`config.mk`:
```
export PLATFORM = ihp-sg13g2
export DESIGN_NAME = ppcm_arbiter_flat
export DESIGN_NICKNAME = d
export VERILOG_FILES = /design/src/rtl/ppcm_arbiter_if.sv /design/src/rtl/ppcm_arbiter.sv /design/src/flat_wrapper.sv
export SDC_FILE = /design/constraint.sdc
export NUM_CORES = 1
export LEC_CHECK = 0
export ABC_CLOCK_PERIOD_IN_PS = 1700
export BUFFER_PORTS_ARGS = -buffer_cell sg13g2_buf_1
export CAP_MARGIN = 25
export CORE_MARGIN = 20
export CORE_UTILIZATION = 37
export DETAILED_ROUTE_END_ITERATION = 10
export GPL_TIMING_DRIVEN = 0
export PLACE_DENSITY_LB_ADDON = 0.1
export SYNTH_ARGS = -nofsm -noshare
export SYNTH_HDL_FRONTEND = slang
export SYNTH_SLANG_ARGS = --single-unit
```
`constraint.sdc`:
```
create_clock -name clk -period 1.7 [get_ports clk]
set_clock_uncertainty 0.15 [all_clocks]
set_input_delay 0.34 -clock clk [delete_from_list [all_inputs] [get_ports clk]]
set_output_delay 0.34 -clock clk [all_outputs]
set_load 0.05 [all_outputs]
```
`src/rtl/ppcm_arbiter_if.sv`:
```
// Bus bundle between the two PCM masters, the arbiter and the shared Parallel PCM core.
// The slave modport is the arbiter's view. The master modport is the surrounding masters' and core's view.
interface ppcm_arbiter_if #(
  parameter int ADDR_BITS = 24
);
  // m_cs_x is a request that is held until m_ack_x or m_err_x. m_busy_x tells master x to wait.
  // m_ack_x is a one-cycle completion pulse, and m_dout is valid only in that cycle.
  logic                 m_cs_0;
  logic                 m_cs_1;
  logic [ADDR_BITS-3:0] m_addr_0;
  logic [ADDR_BITS-3:0] m_addr_1;
  logic                 m_burst_0;
  logic                 m_burst_1;
  logic [31:0]          m_dout;
  logic                 m_busy_0;
  logic                 m_busy_1;
  logic                 m_ack_0;
  logic                 m_ack_1;
  logic                 m_err_0;
  logic                 m_err_1;
  logic                 core_cs;
  logic [ADDR_BITS-3:0] core_addr;
  logic                 core_burst;
  logic [31:0]          core_dout;
  logic                 core_busy;
  logic                 core_ack;

  modport slave (
    input  m_cs_0, m_cs_1, m_addr_0, m_addr_1, m_burst_0, m_burst_1,
    output m_dout, m_busy_0, m_busy_1, m_ack_0, m_ack_1, m_err_0, m_err_1,
    output core_cs, core_addr, core_burst,
    input  core_dout, core_busy, core_ack
  );

  modport master (
    output m_cs_0, m_cs_1, m_addr_0, m_addr_1, m_burst_0, m_burst_1,
    input  m_dout, m_busy_0, m_busy_1, m_ack_0, m_ack_1, m_err_0, m_err_1,
    input  core_cs, core_addr, core_burst,
    output core_dout, core_busy, core_ack
  );
endinterface

```
`src/rtl/ppcm_arbiter.sv`:
```
// Two-master arbiter for one read-only Parallel PCM core, with a grant watchdog.
// PPCM_ARB_RR_EN selects round-robin arbitration; without it, m0 has fixed priority.
module ppcm_arbiter #(
  parameter int ADDR_BITS = 24,
  parameter int TIMEOUT   = 1024,
  parameter int CNT_BITS  = 11
) (
  input  logic               clk,
  input  logic               rst,
  ppcm_arbiter_if.slave      bus,
  output logic [3:0]         state_dbg
);
  typedef enum logic [1:0] {
    S_IDLE    = 2'd0,
    S_GRANT   = 2'd1,
    S_RELEASE = 2'd2
  } state_t;

  state_t              state, state_nx;
  logic                sel, sel_nx;
  logic                last, last_nx;
  logic                started, started_nx;
  logic [CNT_BITS-1:0] wdog, wdog_nx;

  logic any_req;
  logic pick;
  logic cs_sel;
  logic granted;
  logic abort;
  logic wd_expire;

  assign any_req = bus.m_cs_0 | bus.m_cs_1;

`ifdef PPCM_ARB_RR_EN
  // On a tie, the master that was not served last wins. A lone requester always wins.
  assign pick = (bus.m_cs_0 & bus.m_cs_1) ? ~last : bus.m_cs_1;
`else
  assign pick = ~bus.m_cs_0;
`endif

  assign cs_sel  = sel ? bus.m_cs_1 : bus.m_cs_0;
  assign granted = (state == S_GRANT);

  // The master withdrew before the core ever went busy, so there is nothing to finish.
  assign abort     = granted & ~started & ~bus.core_busy & ~cs_sel & ~bus.core_ack;
  assign wd_expire = granted & (wdog == CNT_BITS'(TIMEOUT - 1)) & ~bus.core_ack & ~abort;

  assign bus.core_cs    = granted & cs_sel;
  assign bus.core_addr  = sel ? bus.m_addr_1 : bus.m_addr_0;
  assign bus.core_burst = sel ? bus.m_burst_1 : bus.m_burst_0;
  assign bus.m_dout     = bus.core_dout;

  assign bus.m_ack_0 = bus.core_ack & granted & ~sel;
  assign bus.m_ack_1 = bus.core_ack & granted & sel;
  assign bus.m_err_0 = wd_expire & ~sel;
  assign bus.m_err_1 = wd_expire & sel;

  assign bus.m_busy_0 = (bus.core_busy & (state == S_IDLE)) | (granted & sel) |
                        (granted & ~sel & ~bus.m_ack_0);
  assign bus.m_busy_1 = (bus.core_busy & (state == S_IDLE)) | (granted & ~sel) |
                        (granted & sel & ~bus.m_ack_1);

  assign state_dbg = {last, sel, state};

  always_ff @(posedge clk) begin
    if (rst) begin
      state   <= S_IDLE;
      sel     <= 1'b0;
      last    <= 1'b1;
      started <= 1'b0;
      wdog    <= '0;
    end else begin
      state   <= state_nx;
      sel     <= sel_nx;
      last    <= last_nx;
      started <= started_nx;
      wdog    <= wdog_nx;
    end
  end

  always_comb begin
    state_nx   = state;
    sel_nx     = sel;
    last_nx    = last;
    started_nx = started;
    wdog_nx    = wdog;
    case (state)
      S_IDLE: begin
        started_nx = 1'b0;
        wdog_nx    = '0;
        if (any_req & ~bus.core_busy) begin
          state_nx = S_GRANT;
          sel_nx   = pick;
        end
      end
      S_GRANT: begin
        started_nx = started | bus.core_busy;
        wdog_nx    = wdog + CNT_BITS'(1);
        if (bus.core_ack) begin
          state_nx = S_RELEASE;
          last_nx  = sel;
        end else if (abort) begin
          state_nx = S_RELEASE;
        end else if (wd_expire) begin
          state_nx = S_RELEASE;
          last_nx  = sel;
        end
      end
      // One dead cycle lets the core settle back to idle before the next grant.
      S_RELEASE: state_nx = S_IDLE;
      default:   state_nx = S_IDLE;
    endcase
  end
endmodule

```
`src/flat_wrapper.sv`:
```
// flat-port wrapper written by rule: the top's interface ports become plain ports
module ppcm_arbiter_flat 
#(
  parameter int ADDR_BITS = 24,
  parameter int TIMEOUT   = 1024,
  parameter int CNT_BITS  = 11
)
  (clk, rst, state_dbg, bus_m_cs_0, bus_m_cs_1, bus_m_addr_0, bus_m_addr_1, bus_m_burst_0, bus_m_burst_1, bus_m_dout, bus_m_busy_0, bus_m_busy_1, bus_m_ack_0, bus_m_ack_1, bus_m_err_0, bus_m_err_1, bus_core_cs, bus_core_addr, bus_core_burst, bus_core_dout, bus_core_busy, bus_core_ack);
  ppcm_arbiter_if #(.ADDR_BITS(ADDR_BITS)) bus_i ();
  input  logic clk;
  input  logic rst;
  output logic [3:0] state_dbg;
  input wire logic [$bits(bus_i.m_cs_0)-1:0] bus_m_cs_0;
  input wire logic [$bits(bus_i.m_cs_1)-1:0] bus_m_cs_1;
  input wire logic [$bits(bus_i.m_addr_0)-1:0] bus_m_addr_0;
  input wire logic [$bits(bus_i.m_addr_1)-1:0] bus_m_addr_1;
  input wire logic [$bits(bus_i.m_burst_0)-1:0] bus_m_burst_0;
  input wire logic [$bits(bus_i.m_burst_1)-1:0] bus_m_burst_1;
  output wire logic [$bits(bus_i.m_dout)-1:0] bus_m_dout;
  output wire logic [$bits(bus_i.m_busy_0)-1:0] bus_m_busy_0;
  output wire logic [$bits(bus_i.m_busy_1)-1:0] bus_m_busy_1;
  output wire logic [$bits(bus_i.m_ack_0)-1:0] bus_m_ack_0;
  output wire logic [$bits(bus_i.m_ack_1)-1:0] bus_m_ack_1;
  output wire logic [$bits(bus_i.m_err_0)-1:0] bus_m_err_0;
  output wire logic [$bits(bus_i.m_err_1)-1:0] bus_m_err_1;
  output wire logic [$bits(bus_i.core_cs)-1:0] bus_core_cs;
  output wire logic [$bits(bus_i.core_addr)-1:0] bus_core_addr;
  output wire logic [$bits(bus_i.core_burst)-1:0] bus_core_burst;
  input wire logic [$bits(bus_i.core_dout)-1:0] bus_core_dout;
  input wire logic [$bits(bus_i.core_busy)-1:0] bus_core_busy;
  input wire logic [$bits(bus_i.core_ack)-1:0] bus_core_ack;
  assign bus_i.m_cs_0 = bus_m_cs_0;
  assign bus_i.m_cs_1 = bus_m_cs_1;
  assign bus_i.m_addr_0 = bus_m_addr_0;
  assign bus_i.m_addr_1 = bus_m_addr_1;
  assign bus_i.m_burst_0 = bus_m_burst_0;
  assign bus_i.m_burst_1 = bus_m_burst_1;
  assign bus_m_dout = bus_i.m_dout;
  assign bus_m_busy_0 = bus_i.m_busy_0;
  assign bus_m_busy_1 = bus_i.m_busy_1;
  assign bus_m_ack_0 = bus_i.m_ack_0;
  assign bus_m_ack_1 = bus_i.m_ack_1;
  assign bus_m_err_0 = bus_i.m_err_0;
  assign bus_m_err_1 = bus_i.m_err_1;
  assign bus_core_cs = bus_i.core_cs;
  assign bus_core_addr = bus_i.core_addr;
  assign bus_core_burst = bus_i.core_burst;
  assign bus_i.core_dout = bus_core_dout;
  assign bus_i.core_busy = bus_core_busy;
  assign bus_i.core_ack = bus_core_ack;
  ppcm_arbiter #(.ADDR_BITS(ADDR_BITS), .TIMEOUT(TIMEOUT), .CNT_BITS(CNT_BITS)) u_core (.clk(clk), .rst(rst), .bus(bus_i), .state_dbg(state_dbg));
endmodule
```
# After elaboration in Yosys (flattened, before gate mapping)
# Index checks and enable logic that the tools add are counted.
# op_classes
n_reduce_logical	6
mux	13
n_bitwise	34
addsub	1
n_eq_ne	5
# op_table
operator	count
$mux 22	1
$pmux 11 s2	1
$and 1x1->1	19
$add 11x1->11 const B	1
$eq 11x10->1 const B	1
$not 1->1	9
$mux 2	4
$or 1x1->1	6
$mux 1	5
$ne 2x2->1 const B	2
$ne 4x4->1 const B	1
$pmux 2 s2	1
$reduce_and 2->1	2
$reduce_bool 2->1	2
$reduce_and 3->1	1
$eq 2x1->1 const B	1
$logic_not 2->1	1
$pmux 1 s2	1
# totals
register_bits	16
in_bits	84
elab_cells	64
out_inout_bits	66

# Longest topological paths before layout
# Gate-level depths: netlist (run 1).
# depth
word_depth	11
ltp_mapped	5

# Least setup slack after synthesis (run 1)
# OpenSTA, ideal clock, no wires.
# synth_path
path_type	flip-flop to output port
from	register u_core.state[1]
to	output bus_m_busy_0
path_buffers	2
slack_ps	23
t_arrival_ps	1187
t_required_ps	1210
path_stages_with_launch	4
cell_sequence	dfrbpq_1 -> buf_1 -> buf_1 -> nor3_1
# synth_via
elab_chain_cells	6
elab_cells_between_ends	11
cone_classes	1 x eq/ne; 9 x bitwise; 1 x reduce/logical
# synth_rtl
item	line_no	rtl
start, declared	ppcm_arbiter.sv:19	state_t state, state_nx;
start signal, assigned	ppcm_arbiter.sv:73	state <= state_nx;
$eq 2x1->1	ppcm_arbiter.sv:42	assign granted = (state == S_GRANT);
$and 1x1->1 (2 in a row)	ppcm_arbiter.sv:53	assign bus.m_ack_0 = bus.core_ack & granted & ~sel;
$not 1->1	ppcm_arbiter.sv:59	(granted & ~sel & ~bus.m_ack_0);
$and 1x1->1	ppcm_arbiter.sv:59	
$or 1x1->1 (*)	ppcm_arbiter.sv:58	assign bus.m_busy_0 = (bus.core_busy & (state == S_IDLE)) | (granted & sel) |
end, declared	flat_wrapper.sv:20	output wire logic [$bits(bus_i.m_busy_0)-1:0] bus_m_busy_0;
# Every way passes the cells marked *; elsewhere a longest branch is shown, timed or not.

# Worst setup path in the final report (run 1)
# layout_path
from	register u_core.wdog[3]
to	output bus_m_err_1
# layout_via
elab_chain_cells	5
# layout_rtl
item	line_no	rtl
start, declared	ppcm_arbiter.sv:23	logic [CNT_BITS-1:0] wdog, wdog_nx;
start signal, assigned	ppcm_arbiter.sv:77	wdog <= wdog_nx;
$eq 11x10->1	ppcm_arbiter.sv:46	assign wd_expire = granted & (wdog == CNT_BITS'(TIMEOUT - 1)) & ~bus.core_ack & ~abort;
$and 1x1->1 (3 in a row)	ppcm_arbiter.sv:46	
$and 1x1->1	ppcm_arbiter.sv:56	assign bus.m_err_1 = wd_expire & sel;
end, declared	flat_wrapper.sv:25	output wire logic [$bits(bus_i.m_err_1)-1:0] bus_m_err_1;
# Every way passes these cells.

==> metrics.txt, run 1 <==
total grt overflow=0; total of fill cells in the finished design=347; Clock Path Buffers=2; Crit Path Max Fanout=5; Inserted Diodes=0; first-pass GRT wire length=12240 um; NumNets Final=425; setup TNS=0 ps; routability congestion estimate=0.5888; clk root buf=buf_4; Avg Inst Size Synth=13.65 um^2; drt pass-1 iters=4; Remaining DRCs=0; area delta synth->final=55.23%; yosys warns=1; status=finished, final reports clean; max-fanout violation count=0; Slew Viols, Final=0; final setup vio count=0; Rows=20; kind of end point of the critical path=output port; pre-CTS setup slack=-50.91 ps; Synth Register Bits=16; RSZ-0062 raised after global routing=true; H-tree Lvls=2; Netlist cell types=22; cell leakage power=160.3 nW; First DRT Iteration DRCs=83; Worst-Margin Slew=270.4 ps; Core Box Area=6096 um^2; Max Cap Viol=0; VDD IR-drop max=3671 uV; Tapcells=0; Tmin final=1696 ps; period utilization=0.9976; post-synthesis cell count=179; final setup margin=4.118 ps; CTS buffer count=5; largest net degree at the start of global routing=9; number of global-route vias before repair=1589; TritonCTS Sinks=16; FMAX=589.7 MHz; Arrival @ worst endpoint=1210 ps; routed vias=1664; Int Power=0.7420 mW; Sw Pwr=0.3345 mW; post-DP HPWL=7721 um; antenna viol nets, final=0; Buffers on Ports=116; Net Sw Frac=0.3107; Hold WS=137.1 ps; Reg2Reg Launch Point=u_core.wdog[3]; DP Area=3446 um^2; Worst-path clk slew=40 ps; TritonCTS clock tree=done; total power=1.077 mW; Combinational Power Share=0.334; Global Route Usage Sum=0.07902; CP required=1210 ps; sequential area share after synthesis=0.3208; share of cells above drive strength 1=0.09145; worst skew pair latency=180 ps; WL final=8811 um; max_slew headroom=0.8922; routed vias/inst=4.909; Ports=150; full die area=14710 um^2; mapped cell area=2444 um^2; Hold Path Origin=u_core.started; crit path from=u_core.wdog[3]; Reg power frac=0.485; PD cells=283.8 nW/um^2; WL per Instance=25.99 um; final instance area=3794 um^2; Hold Violations, Final=0; initial antenna violation count=0; critical path startpoint category=flip-flop; Worst Hold Class=reg -> reg; WS Path Type=reg -> out; die width=121.3 um; clock power share=0.181; Initial Utilization=0.4009; Die Ht=121.3 um
power groups by stage:
stage	Combinational, mW	Clock (mW)	Sequential (mW)
6_report	0.359	0.195	0.522
5_1_grt	0.382	0.217	0.522
4_1_cts	0.351	0.201	0.521
3_5_place_dp	0.342	0	0.526
3_3_place_gp	0.335	0	0.526
2_1_floorplan	0.243	0	0.528
synthesized netlist by cell type:
| cell | count | area share |
|---|---|---|
| a21o_1 | 1 | 0.0052 |
| a21oi_1 | 7 | 0.026 |
| a221oi_1 | 1 | 0.0059 |
| a22oi_1 | 9 | 0.040 |
| and2_1 | 4 | 0.015 |
| and3_2 | 1 | 0.0052 |
| and4_1 | 2 | 0.012 |
| buf_1 | 42 | 0.12 |
| dfrbpq_1 | 16 | 0.32 |
| inv_1 | 7 | 0.016 |
| mux2_1 | 31 | 0.23 |
| nand2_1 | 6 | 0.018 |
| nand2b_1 | 1 | 0.0037 |
| nand3_1 | 4 | 0.015 |
| nand4_1 | 2 | 0.0089 |
| nor2_1 | 25 | 0.074 |
| nor3_1 | 9 | 0.033 |
| nor4_2 | 1 | 0.0089 |
| o21ai_1 | 3 | 0.011 |
| or2_1 | 5 | 0.019 |
| or3_1 | 1 | 0.0052 |
| tiehi | 1 | 0.0030 |
cells by family (layout without fill, tap and decap cells):
family	count (synthesis)	in the layout	share of synthesized area
compound gates	21	21	0.08822
buf+inv	49	194	0.1403
other cells	1	16	0.002970
simple gates	61	61	0.2176
mux	31	31	0.2302
flops	16	16	0.3208
state kept, by name, indices dropped and copies added (netlist names):
name,cells
u_core.sel,1
u_core.state,2
u_core.wdog,11
u_core.last,1
u_core.started,1
metal layers:
| metal | part of all wire | routed length [um] | vias up | track usage |
|---|---|---|---|---|
| Metal4 | 0.024 | 215 | 2 | 0 |
| Metal5 | 0.00079 | 7 | - | 0 |
| Metal2 | 0.49 | 4297 | 728 | 0.2004 |
| Metal3 | 0.49 | 4291 | 33 | 0.1249 |
| Metal1 | - | - | 901 | - |
final timing paths:
check / to / slack [ps] / cells after the start
min: u_core.started / 140 / 2
max reg2reg: u_core.wdog[7] / 50 / 14
max: bus_m_err_1 / 4 / 6
min reg2reg: u_core.started / 140 / 2
cell usage in the layout (no fill, tap or decap), drive strengths merged, types with 3 or more instances in the layout:
| cell | n |
|---|---|
| mux2 | 31 |
| tiehi | 16 |
| a22oi | 9 |
| dfrbpq | 16 |
| nor2 | 25 |
| o21ai | 3 |
| inv | 7 |
| and2 | 4 |
| nand3 | 4 |
| nor3 | 9 |
| nand2 | 6 |
| or2 | 5 |
| buf | 187 |
| a21oi | 7 |
timing repair:
item	CTS	global route
setup buffers	11	7
gates cloned	0	0
hold buffers	0	0
endpoints found under the setup margin	11	15
pin swaps	5	4
resized for setup	25	15
critical path, cell delays in order (launching register included):
cell	delay, ps
dfrbpq_2	210
and4_1	170
nand4_1	120
buf_1	110
nor4_2	170
and2_1	150
buf_8	90
cell type report:
class / count / area [um^2] / area share
sequential: 16 / 794.7 / 0.2095
buffer: 42 / 306.6 / 0.08082
timing repair buffer: 140 / 1145 / 0.3018
tie: 16 / 116.1 / 0.03061
multi-input combinational: 113 / 1321 / 0.3482
clock buffer: 5 / 72.58 / 0.01913
inverter: 7 / 38.10 / 0.01004
stage by stage:
step	utilization	std cells
floorplan	-	194
global placement	0.5568	310
detailed placement	0.5652	317
CTS	0.6039	333
global route	0.6223	339
finish	0.6223	339
Power figures use the tool's default switching activity.
==> run 2: changes to the inputs <==
- ABC_CLOCK_PERIOD_IN_PS: 1700 -> 2190
- CORE_UTILIZATION: 37 -> 42
- MAX_ROUTING_LAYER: not set -> Metal4
- clock period: 1.7 -> 2.19 ns (I/O delays scaled with it)
==> run 2 against run 1 <==
Utilization grew 2.4 points. Design area shrank 7.3%. Sequential cell count is the same. Total power shrank 24%. Worst setup slack gained 170 ps. Routed wire length shrank 3.7%. Clock-buffer cell count is the same. Non-clock buffer count shrank 17. Global-route usage grew 4.0 points. Critical path type unchanged. Critical endpoint is now bus_m_err_0.
==> metrics.txt, run 2 (same netlist as run 1, synthesis figures left out) <==
CP max stage cell=dfrbpq_1; Inserted Diodes=0; Worst-path clk slew=40 ps; total of fill cells in the finished design=304; final instance area=3518 um^2; max-fanout violation count=0; routed vias=1580; Largest regs=u_core.wdog (11), u_core.state (2); TritonCTS clock tree=done; Setup crit end=bus_m_err_0; FMAX=496.8 MHz; post-layout util=0.6459; CTS buffer count=5; Tmin final=2013 ps; PD cells=233.5 nW/um^2; area delta synth->final=43.95%; Buffers on Ports=116; Clock Path Buffers=2; max_slew headroom=0.9029; Core Box Area=5447 um^2; Reg2Reg Launch Point=u_core.wdog[0]; largest net degree at the start of global routing=9; kind of end point of the critical path=output port; total power=0.8215 mW; Critical Path Max Stage Delay=240 ps; most common library cell in the layout ignoring fill and taps=buf_1; worst skew pair latency=190 ps; routed vias/inst=4.907; VDD IR-drop max=2783 uV; drt pass-1 iters=4; Initial Utilization=0.4487; total grt overflow=0; Tapcells=0; setup repair bufs after CTS=0; antenna viol nets, final=0; clk root buf=buf_4; initial antenna violation count=0; Register Area=783.8 um^2; Worst R2R Setup Slack=810 ps; area of the multi-input gates=1310 um^2; period utilization=0.9191; setup TNS=0 ps; CP required=1600 ps; Worst Reg-to-Reg Cells=5; full die area=13520 um^2; WL per Instance=26.36 um; Worst Hold Class=reg -> reg; Hold WS=148.1 ps; First DRT Iteration DRCs=69; DP Area=3446 um^2; Crit Path Max Fanout=7; final setup margin=177.3 ps; final setup vio count=0; Worst-Margin Slew=243.4 ps; Hold Violations, Final=0; Global Route Usage Sum=0.1192; number of global-route vias before repair=1602; cts-stage hold buffer count=0; Max Cap Viol=0; routability congestion estimate=0.8568; Rows=19; max reg flops=11; Ports=150; Largest delay share family, worst path=simple AND/OR/NAND/NOR gates; WL final=8489 um; pre-CTS setup slack=348.3 ps; commonest cells after routing, fill and taps aside=buf_1 (165), mux2_1 (31), nor2_1 (25); Arrival @ worst endpoint=1420 ps; crit path from=u_core.wdog[0]; Die Ht=116.3 um; Slew Viols, Final=0; Remaining DRCs=0; RR Endpoint=u_core.last; TritonCTS Sinks=16; RSZ-0062 raised after global routing=false; post-DP HPWL=7684 um; Largest Register=u_core.wdog; share of cells above drive strength 1=0.02174; NumNets Final=408; status=finished, final reports clean; first-pass GRT wire length=12330 um; cell leakage power=134.0 nW; CP Buf/Inv Count=1; H-tree Lvls=2; WS Path Type=reg -> out; critical path startpoint category=flip-flop; placed cells=317; Critical Path Stages=5; die width=116.3 um; Finished Layout Cells=322; Cell Chain, Critical Path=and4_1 -> nand4_1 -> nor4_2 -> and2_1 -> buf_1; post-cts resize count=0
==> run 2: cell types whose count changed in the layout (fill, tap and decap cells not counted) <==
cell | before | now
buf_4 | 13 | 5
nand2_2 | 1 | 0
nand2_1 | 5 | 6
buf_8 | 4 | 0
buf_2 | 4 | 0
nor3_2 | 1 | 0
nor3_1 | 8 | 9
dfrbpq_2 | 6 | 0
dfrbpq_1 | 10 | 16
buf_1 | 166 | 165
==> run 2: report_power, final <==
group / switching, mW / internal, mW
clock network: 0.0695 / 0.0836
logic: 0.186 / 0.0784
registers: 0.00384 / 0.400
total: 0.260 / 0.562
==> run 2: how the worst min path moves through the flow <==
stage                         startpoint  depth (start not counted)  slack [ps]             end
final                     u_core.started                          2         150  u_core.started
after global routing      u_core.started                          2         170  u_core.started
after CTS                 u_core.started                          2         150  u_core.started
after detailed placement  u_core.started                          2         140  u_core.started
after global placement    u_core.started                          2         130  u_core.started
after floorplan           u_core.started                          2         110  u_core.started
==> run 2: area by class of cell <==
| type | instances | area share |
|---|---|---|
| multi-input cells | 113 | 0.3724 |
| tie cells | 16 | 0.03301 |
| plain buffers | 42 | 0.08664 |
| inverters | 7 | 0.01083 |
| repair buffers | 123 | 0.2537 |
| clock buffers | 5 | 0.02063 |
| flip-flops and latches | 16 | 0.2228 |
==> run 2: layer usage <==
metal,vias up,GRT usage,routed length [um]
Metal2,699,0.2202,4609
Metal5,-,-,0
Metal1,867,-,-
Metal4,0,0,94
Metal3,14,0.1328,3785
==> run 2: worst reg2reg max path: stages, from the launching register on <==
cell and delay (ps):
dfrbpq_1 240, and4_1 210, nand4_1 230, nor4_2 220, a21oi_1 80, mux2_1 140
==> run 3: changes to the inputs <==
- ABC_CLOCK_PERIOD_IN_PS: 2190 -> 2120
- CORE_UTILIZATION: 42 -> 39
- clock period: 2.19 -> 2.12 ns (I/O delays scaled with it)
==> run 3 against run 2 <==
Non-clock buffer count did not move. Combinational power rose by 3%. Utilization fell by 5.4 points. Routed wire length rose by 0.67%. Register-to-register slack got worse by 60 ps. First-iteration DRC count fell by 38%. Cell count did not move. Via count rose by 0.70%. Sequential cell count did not move. Critical path depth did not move. Clock power rose by 5%. Worst hold slack got worse by 5.6 ps. Largest cell class unchanged.
==> metrics.txt, run 3 (same netlist as run 1, synthesis figures left out) <==
Worst-path clk slew=40 ps; largest net degree at the start of global routing=9; GRT Metal3 Usage=0.1100; Reg2Reg Launch Point=u_core.state[1]; antenna viol nets, final=0; Die Ht=119.2 um; First DRT Iteration DRCs=43; post-DP HPWL=7757 um; routed vias=1591; CP max stage cell=dfrbpq_1; total of fill cells in the finished design=340; clock power share=0.189; Max Cap Viol=0; total power=0.8502 mW; Initial Utilization=0.4107; Worst-Margin Slew=259.8 ps; Buffers on Ports=116; commonest cells after routing, fill and taps aside=buf_1 (164), mux2_1 (31), nor2_1 (25); Inserted Diodes=0; drt pass-1 iters=4; Reg power frac=0.490; NumNets Final=408; most common library cell in the layout ignoring fill and taps=buf_1; total grt overflow=0; CP required=1550 ps; Slew Viols, Final=0; critical path startpoint category=flip-flop; Core Box Area=5951 um^2; Tapcells=0; routed vias/inst=4.941; grt Metal2 use=0.2283; Crit Path Max Fanout=7; cell leakage power=163.7 nW; worst skew pair latency=190 ps; Arrival @ worst endpoint=1410 ps; share of cells above drive strength 1=0.02484; pre-CTS setup slack=311.2 ps; max-fanout violation count=0; Remaining DRCs=0; area of the multi-input gates=1310 um^2; Tmin final=1983 ps; routability congestion estimate=0.8463; initial antenna violation count=0; period utilization=0.9353; final setup margin=137.2 ps; full die area=14200 um^2; Setup crit end=bus_m_err_1; final setup vio count=0; Net Sw Frac=0.3170; Hold Violations, Final=0; post-cts resize count=0; max reg flops=11; Register Area=783.8 um^2; Critical Path Max Stage Delay=240 ps; WL final=8546 um; Worst R2R Setup Slack=750 ps; Combinational Power Share=0.321; die width=119.2 um; kind of end point of the critical path=output port; Worst Reg-to-Reg Cells=6; RR Endpoint=u_core.wdog[2]; Global Route Usage Sum=0.1125; WS Path Type=reg -> out; FMAX=504.3 MHz; Worst Hold Class=reg -> reg; status=finished, final reports clean; PD cells=241.5 nW/um^2; TritonCTS clock tree=done; H-tree Lvls=2; Metal4 usage=0; TritonCTS Sinks=16; Finished Layout Cells=322; Int Power=0.5805 mW; crit path from=u_core.wdog[0]; Rows=20; setup repair bufs after CTS=0; max_slew headroom=0.8964; first-pass GRT wire length=12120 um; clk root buf=buf_4; number of global-route vias before repair=1522; global route hottest layer=Metal2; WL per Instance=26.54 um; Sw Pwr=0.2696 mW; Largest regs=u_core.wdog (11), u_core.state (2); cts-stage hold buffer count=0; VDD IR-drop max=2130 uV; Ports=150; Clock Path Buffers=2; CTS buffer count=5; Largest Register=u_core.wdog; RSZ-0062 raised after global routing=false; Hold WS=142.5 ps; placed cells=317; Cell Chain, Critical Path=and4_1 -> nand4_1 -> nor4_2 -> and2_1 -> buf_1; setup TNS=0 ps; area delta synth->final=44.02%
[run 3: cell types whose count changed in the layout (fill, tap and decap cells not counted)]
cell / before / now
buf_2: 0 / 1
buf_1: 165 / 164
[run 3: routing by layer]
metal	wire, um	share of wire	up-vias
Metal2	5159	0.60	704
Metal5	0	0	-
Metal1	-	-	866
Metal3	3299	0.39	21
Metal4	87	0.010	0
[run 3: final cells by class]
cell class,instances,share of cell area
Tie cell,16,0.03299
Sequential cell,16,0.2227
Timing Repair Buffer,123,0.2541
Clock buffer,5,0.02062
Multi-Input combinational cell,113,0.3722
Buffer,42,0.08660
Inverter,7,0.01082
[run 3: power by group through the flow]
| stage | Combinational [mW] | Clock (mW) | Sequential (mW) |
|---|---|---|---|
| after global routing | 0.288 | 0.176 | 0.418 |
| final | 0.273 | 0.160 | 0.417 |
| after detailed placement | 0.274 | 0 | 0.422 |
| after CTS | 0.274 | 0.163 | 0.417 |
| after floorplan | 0.195 | 0 | 0.424 |
| after global placement | 0.269 | 0 | 0.421 |
[run 3: how the worst min path moves through the flow]
stage                          end      startpoint  cells after the start
finish              u_core.started  u_core.started                      2
global route        u_core.started  u_core.started                      2
CTS                 u_core.started  u_core.started                      2
detailed placement  u_core.started  u_core.started                      2
global placement    u_core.started  u_core.started                      2
floorplan           u_core.started  u_core.started                      2
[run 3: critical path, delay by kind of cell (launching register included)]
family        cells  cell delay (ps)
buf+inv           1              210
flops             1              240
simple gates      4              770
[run 3: through the flow]
stage	cell area (um^2)	utilization
floorplan	2553	-
global placement	3395	0.5704
detailed placement	3446	0.5790
CTS	3518	0.5912
global route	3520	0.5915
finish	3520	0.5915
